$ cat src/rtl/sprite_layer_compositor.sv
// N-layer sprite compositor: per-layer hit test and ROM addressing, ROM latency alignment, priority pick.
// Optional sticky overlap detection is compiled in with SPRITE_COMPOSITOR_COLLIDE_EN.
module sprite_layer_compositor #(
  parameter int NUM_LAYERS = 8,
  parameter int X_W        = 10,
  parameter int Y_W        = 9,
  parameter int ADDR_W     = 14,
  parameter int PIX_W      = 12,
  parameter int ROM_LAT    = 1,
  localparam int HIT_W     = (NUM_LAYERS > 1) ? $clog2(NUM_LAYERS) : 1
) (
  input  logic                         clk,
  input  logic                         rst,
  input  logic                         pix_valid_in,
  input  logic [X_W-1:0]               x_in,
  input  logic [Y_W-1:0]               y_in,
  input  logic [NUM_LAYERS-1:0]        layer_en,
  input  logic [NUM_LAYERS*X_W-1:0]    layer_x,
  input  logic [NUM_LAYERS*Y_W-1:0]    layer_y,
  input  logic [NUM_LAYERS*X_W-1:0]    layer_w,
  input  logic [NUM_LAYERS*Y_W-1:0]    layer_h,
  input  logic [NUM_LAYERS*PIX_W-1:0]  layer_key,
  output logic [NUM_LAYERS*ADDR_W-1:0] rom_addr,
  input  logic [NUM_LAYERS*PIX_W-1:0]  rom_data,
  input  logic [PIX_W-1:0]             bg_pix,
  input  logic                         clear_collide,
  output logic [PIX_W-1:0]             pix_out,
  output logic                         pix_valid_out,
  output logic [HIT_W-1:0]             hit_layer,
  output logic                         hit_valid,
  output logic [NUM_LAYERS-1:0]        collide_mask
);

  localparam int P_W = X_W + Y_W;

  logic [NUM_LAYERS-1:0]        in_c;
  logic [NUM_LAYERS*ADDR_W-1:0] addr_c;

  for (genvar i = 0; i < NUM_LAYERS; i++) begin : g_layer
    logic [X_W-1:0] lx, lw;
    logic [Y_W-1:0] ly, lh;
    logic [X_W:0]   x_end;
    logic [Y_W:0]   y_end;
    logic [P_W-1:0] dx, dy, wx;

    assign lx = layer_x[i*X_W +: X_W];
    assign lw = layer_w[i*X_W +: X_W];
    assign ly = layer_y[i*Y_W +: Y_W];
    assign lh = layer_h[i*Y_W +: Y_W];

    // One extra bit on the far edge so a sprite hugging the screen edge cannot wrap to 0.
    assign x_end = {1'b0, lx} + {1'b0, lw};
    assign y_end = {1'b0, ly} + {1'b0, lh};

    assign in_c[i] = pix_valid_in && layer_en[i] &&
                     (x_in >= lx) && ({1'b0, x_in} < x_end) &&
                     (y_in >= ly) && ({1'b0, y_in} < y_end);

    assign dx = P_W'(x_in - lx);
    assign dy = P_W'(y_in - ly);
    assign wx = P_W'(lw);
    assign addr_c[i*ADDR_W +: ADDR_W] = in_c[i] ? ADDR_W'(dy * wx + dx) : '0;
  end

  // Index 0 is the stage A register; indices 1..ROM_LAT shadow the ROM read.
  logic [ROM_LAT:0]             d_valid;
  logic [NUM_LAYERS-1:0]        d_in  [ROM_LAT+1];
  logic [NUM_LAYERS*PIX_W-1:0]  d_key [ROM_LAT+1];

  // NOTE: state uses non-blocking assignments so every stage samples pre-edge values of the one before it.
  always_ff @(posedge clk or posedge rst) begin
    if (rst) begin
      d_valid  <= '0;
      rom_addr <= '0;
      for (int k = 0; k <= ROM_LAT; k++) d_in[k] <= '0;
    end else begin
      d_valid[0] <= pix_valid_in;
      d_in[0]    <= in_c;
      rom_addr   <= addr_c;
      for (int k = 1; k <= ROM_LAT; k++) begin
        d_valid[k] <= d_valid[k-1];
        d_in[k]    <= d_in[k-1];
      end
    end
  end

  // NOTE: the key shadow is pure datapath qualified by d_in, so it carries no reset.
  always_ff @(posedge clk) begin
    d_key[0] <= layer_key;
    for (int k = 1; k <= ROM_LAT; k++) d_key[k] <= d_key[k-1];
  end

  logic [NUM_LAYERS-1:0] opaque;
  logic [HIT_W-1:0]      win_idx;
  logic                  win_any;
  logic [PIX_W-1:0]      win_pix;

  // NOTE: every always_comb output gets a default first, so no path can infer a latch.
  always_comb begin
    opaque  = '0;
    win_idx = '0;
    win_any = 1'b0;
    win_pix = bg_pix;
    for (int i = 0; i < NUM_LAYERS; i++) begin
      opaque[i] = d_in[ROM_LAT][i] &&
                  (rom_data[i*PIX_W +: PIX_W] != d_key[ROM_LAT][i*PIX_W +: PIX_W]);
    end
    // Ascending scan: the last opaque layer seen is the topmost one.
    for (int i = 0; i < NUM_LAYERS; i++) begin
      if (opaque[i]) begin
        win_idx = HIT_W'(i);
        win_any = 1'b1;
        win_pix = rom_data[i*PIX_W +: PIX_W];
      end
    end
  end

  always_ff @(posedge clk or posedge rst) begin
    if (rst) begin
      pix_out       <= '0;
      pix_valid_out <= 1'b0;
      hit_layer     <= '0;
      hit_valid     <= 1'b0;
    end else begin
      pix_valid_out <= d_valid[ROM_LAT];
      if (d_valid[ROM_LAT]) begin
        pix_out   <= win_pix;
        hit_layer <= win_idx;
        hit_valid <= win_any;
      end
    end
  end

`ifdef SPRITE_COMPOSITOR_COLLIDE_EN
  logic [NUM_LAYERS-1:0] collide_set;

  always_comb begin
    collide_set = '0;
    for (int i = 0; i < NUM_LAYERS; i++) begin
      collide_set[i] = opaque[i] && |(opaque & ~(NUM_LAYERS'(1) << i));
    end
  end

  always_ff @(posedge clk or posedge rst) begin
    if (rst)                collide_mask <= '0;
    else if (clear_collide) collide_mask <= '0;
    else                    collide_mask <= collide_mask | collide_set;
  end
`else
  logic unused_clear_collide;
  assign unused_clear_collide = clear_collide;
  assign collide_mask         = '0;
`endif

endmodule

$ cat config.mk
export PLATFORM = ihp-sg13g2
export DESIGN_NAME = sprite_layer_compositor
export DESIGN_NICKNAME = d
export VERILOG_FILES = /design/src/rtl/sprite_layer_compositor.sv
export SDC_FILE = /design/constraint.sdc
export NUM_CORES = 2
export LEC_CHECK = 0
export ABC_AREA = 1
export BUFFER_PORTS_ARGS = -buffer_cell sg13g2_buf_2
export CORE_MARGIN = 20
export CORE_UTILIZATION = 60
export CTS_CLUSTER_DIAMETER = 100
export DETAILED_ROUTE_END_ITERATION = 10
export GPL_TIMING_DRIVEN = 0
export PLACE_DENSITY = 0.89
export SLEW_MARGIN = 20
export SYNTH_ARGS = -nofsm -noshare
export SYNTH_HDL_FRONTEND = slang
export SYNTH_SLANG_ARGS = --single-unit
$ cat constraint.sdc
create_clock -name clk -period 7.3 [get_ports clk]
set_input_delay 2.19 -clock clk [delete_from_list [all_inputs] [get_ports clk]]
set_output_delay 2.19 -clock clk [all_outputs]
set_load 0.005 [all_outputs]
==> results.ini <==
[pwr]
pwr_density_cell_nw_per_um2 = 140.4
peakVddDrop_mv = 8.543
power.total_mw = 14.45
p_leak_nw = 3723

[yosys]
synth_compound_area_share_pct = 10.80
seq_area_frac_synth_pct = 17.87
synth_simple_gate_area_share_pct = 37.81
synth_top_area_share_pct = 17.87
yosysWarnings = 1
avgSynthCellArea_um2 = 10.68
synth_comb_area_leader = simple AND/OR/NAND/NOR gates
ys.flop_type = dfrbpq_1
synth_top_cell_by_area = dfrbpq_1
synth_common_cells = nand2_1, inv_1, nor2_1
syn_inst = 8700
synth_xor_area_share_pct = 20.52
ys_ff_latch = 339
synth.distinct_cells = 39
synth_most_common_cell = nand2_1
netlist_area_um2 = 92940
synthMuxAreaShare_pct = 0
synth_area_leaders = dfrbpq_1, xnor2_1, nand2_1, xor2_1, nor2_1

[drt]
wl_per_cell_um = 28.27
metal3_length_mm = 117.1
highest_layer = Metal5
drtIter0Drc = 4683
post_drt_via_cell_ratio = 6.017
drc_errors = 0
wl_metal4_mm = 34.47
metal2_length_mm = 118.0
num_vias = 57900
wl_mm = 272.0
antenna_left = 0
dr.pass1.iters = 7

[global_route]
grt_pass1_wl_mm = 389.0
track_usage_pct = 18.00
grt_start_max_net_pins = 9
grt_overflow = 0
grt_pass1_vias = 52460
grt_antenna_before_repair = 12

[floorplanning]
taps = 0
fp.dieArea_um2 = 188000
initial_core_util_pct = 60.72
coreArea_um2 = 153100
die-height_um = 433.6
die_w_um = 433.6
ioPinCount = 676
rows = 103

[sta]
rsz0062_at_grt = no
drv_fanout = 0
slew_headroom_pct = 76.08
fmax_mhz = 152.2
fin_crit_sh_pct = 90.01
drv_slew = 0
setup_viol = 0
fin_skew_ns = 0.01872
final-hold-violation-count = 0
tightest_slew_ns = 0.5998
timing.hold.ws_ns = 0.1806
fin_ws_ns = 0.7290
setup-tns-final_ns = 0
period_needed_ns = 6.571

[setup_path]
crit_buf_inv = 9
crit_cells = 39
reg2regPathDepth = 13
start_kind = primary input
cp_slowest_stage_delay_ns = 0.46
required_ns = 7.49
r2r_setup_slack_ns = 5.00
crit_top_cell = nand2_1
cpLargestDelayFamily = buffers and inverters
crit_path_end_kind = flip-flop
path_max_fanout = 8
worstPathArrival_ns = 6.76
crit_type = in2reg
cp_slowest_cell = buf_1

[placed_design]
portBuffers = 505
place.gp.congestion = 0.6183
dp_slack_ns = 0.3397
place_inst = 9554
dpl.hpwl_mm = 226.8
detailed_place.area_um2 = 100100

[min_path]
whs_path_depth = 0
holdCritPathClass = reg2reg

[finish]
fin_nets = 10150
utilization_pct = 67.25
num_antenna_cells = 0
fin_cells = 9623
area_growth_pct = 10.76
stdcell_area_um2 = 102900
drive_above_1_share_pct = 12.69

[clock_tree]
cts_buffers = 57
ctsHtreeMaxLevel = 3
cts_tree = done
holdBufCountCts = 0
clock_sinks = 339
ctsLongestPathBuffers = 3
clkTransAtPathRegs_ns = 0.03
clkLatencyLatePin_ns = 0.31
postCtsSetupRepairBufs = 0
cts_root_buf = buf_16
ctsResizeCount = 0

[outcome]
outcome = finished, final reports clean

[run]
maxCapViolCount = 0

flip-flops by register name, indices dropped and copies added, names as in the netlist:
register	flops
hit_layer	3
pix_valid_out	1
d_key	192
d_in	16
hit_valid	1
pix_out	12
d_valid	2
rom_addr	112
area by class of cell:
cell class | instances | area (µm²)
multi-input cells | 6646 | 64250
fillers | 8011 | 50120
flip-flops and latches | 339 | 16610
inverters | 1205 | 6780
repair buffers | 656 | 5677
plain buffers | 508 | 5285
clock buffers | 63 | 2836
tie cells | 200 | 1452
clock inverters | 6 | 47.17
metal layers:
metal	GRT usage [%]	vias up
Metal3	28.85	3551
Metal4	3.890	251
Metal2	40.58	25480
Metal1	-	28620
Metal5	0.1433	-
power breakdown:
part | total [mW] | internal [mW] | switching [mW]
Sequential | 2.67 | 2.64 | 0.0311
Combinational | 9.87 | 4.09 | 5.78
Clock | 1.91 | 1.25 | 0.658
Total | 14.4 | 7.98 | 6.47
cells in the final DEF (no fill, tap or decap), types with 98 or more instances in the layout:
cell,instances
nand2_1,1482
inv_1,1132
nor2_1,1059
xnor2_1,774
buf_2,671
nand3_1,655
xor2_1,540
a21oi_1,529
buf_1,380
o21ai_1,365
dfrbpq_1,339
nand2b_1,296
nand2_2,203
nor2b_1,201
tiehi,192
and2_1,100
nor3_1,98
worst paths after layout:
path                                from       endpoint
max                              x_in[1]  rom_addr[111]
min                         d_key[0][46]  d_key[0][142]
max reg2reg                d_key[0][139]     pix_out[2]
min reg2reg                 d_key[0][46]  d_key[0][142]
max in group asynchronous            rst    pix_out[10]
min in group asynchronous            rst   rom_addr[59]
logic make-up after synthesis:
kind of cell / count (synthesis)
buffers and inverters: 1713
DFF: 339
and+or+nand+nor: 4285
AOI/OAI and AO/OA: 1047
xor gates and xnor gates: 1314
other: 2
No activity file was read; power rests on OpenSTA's default activity.
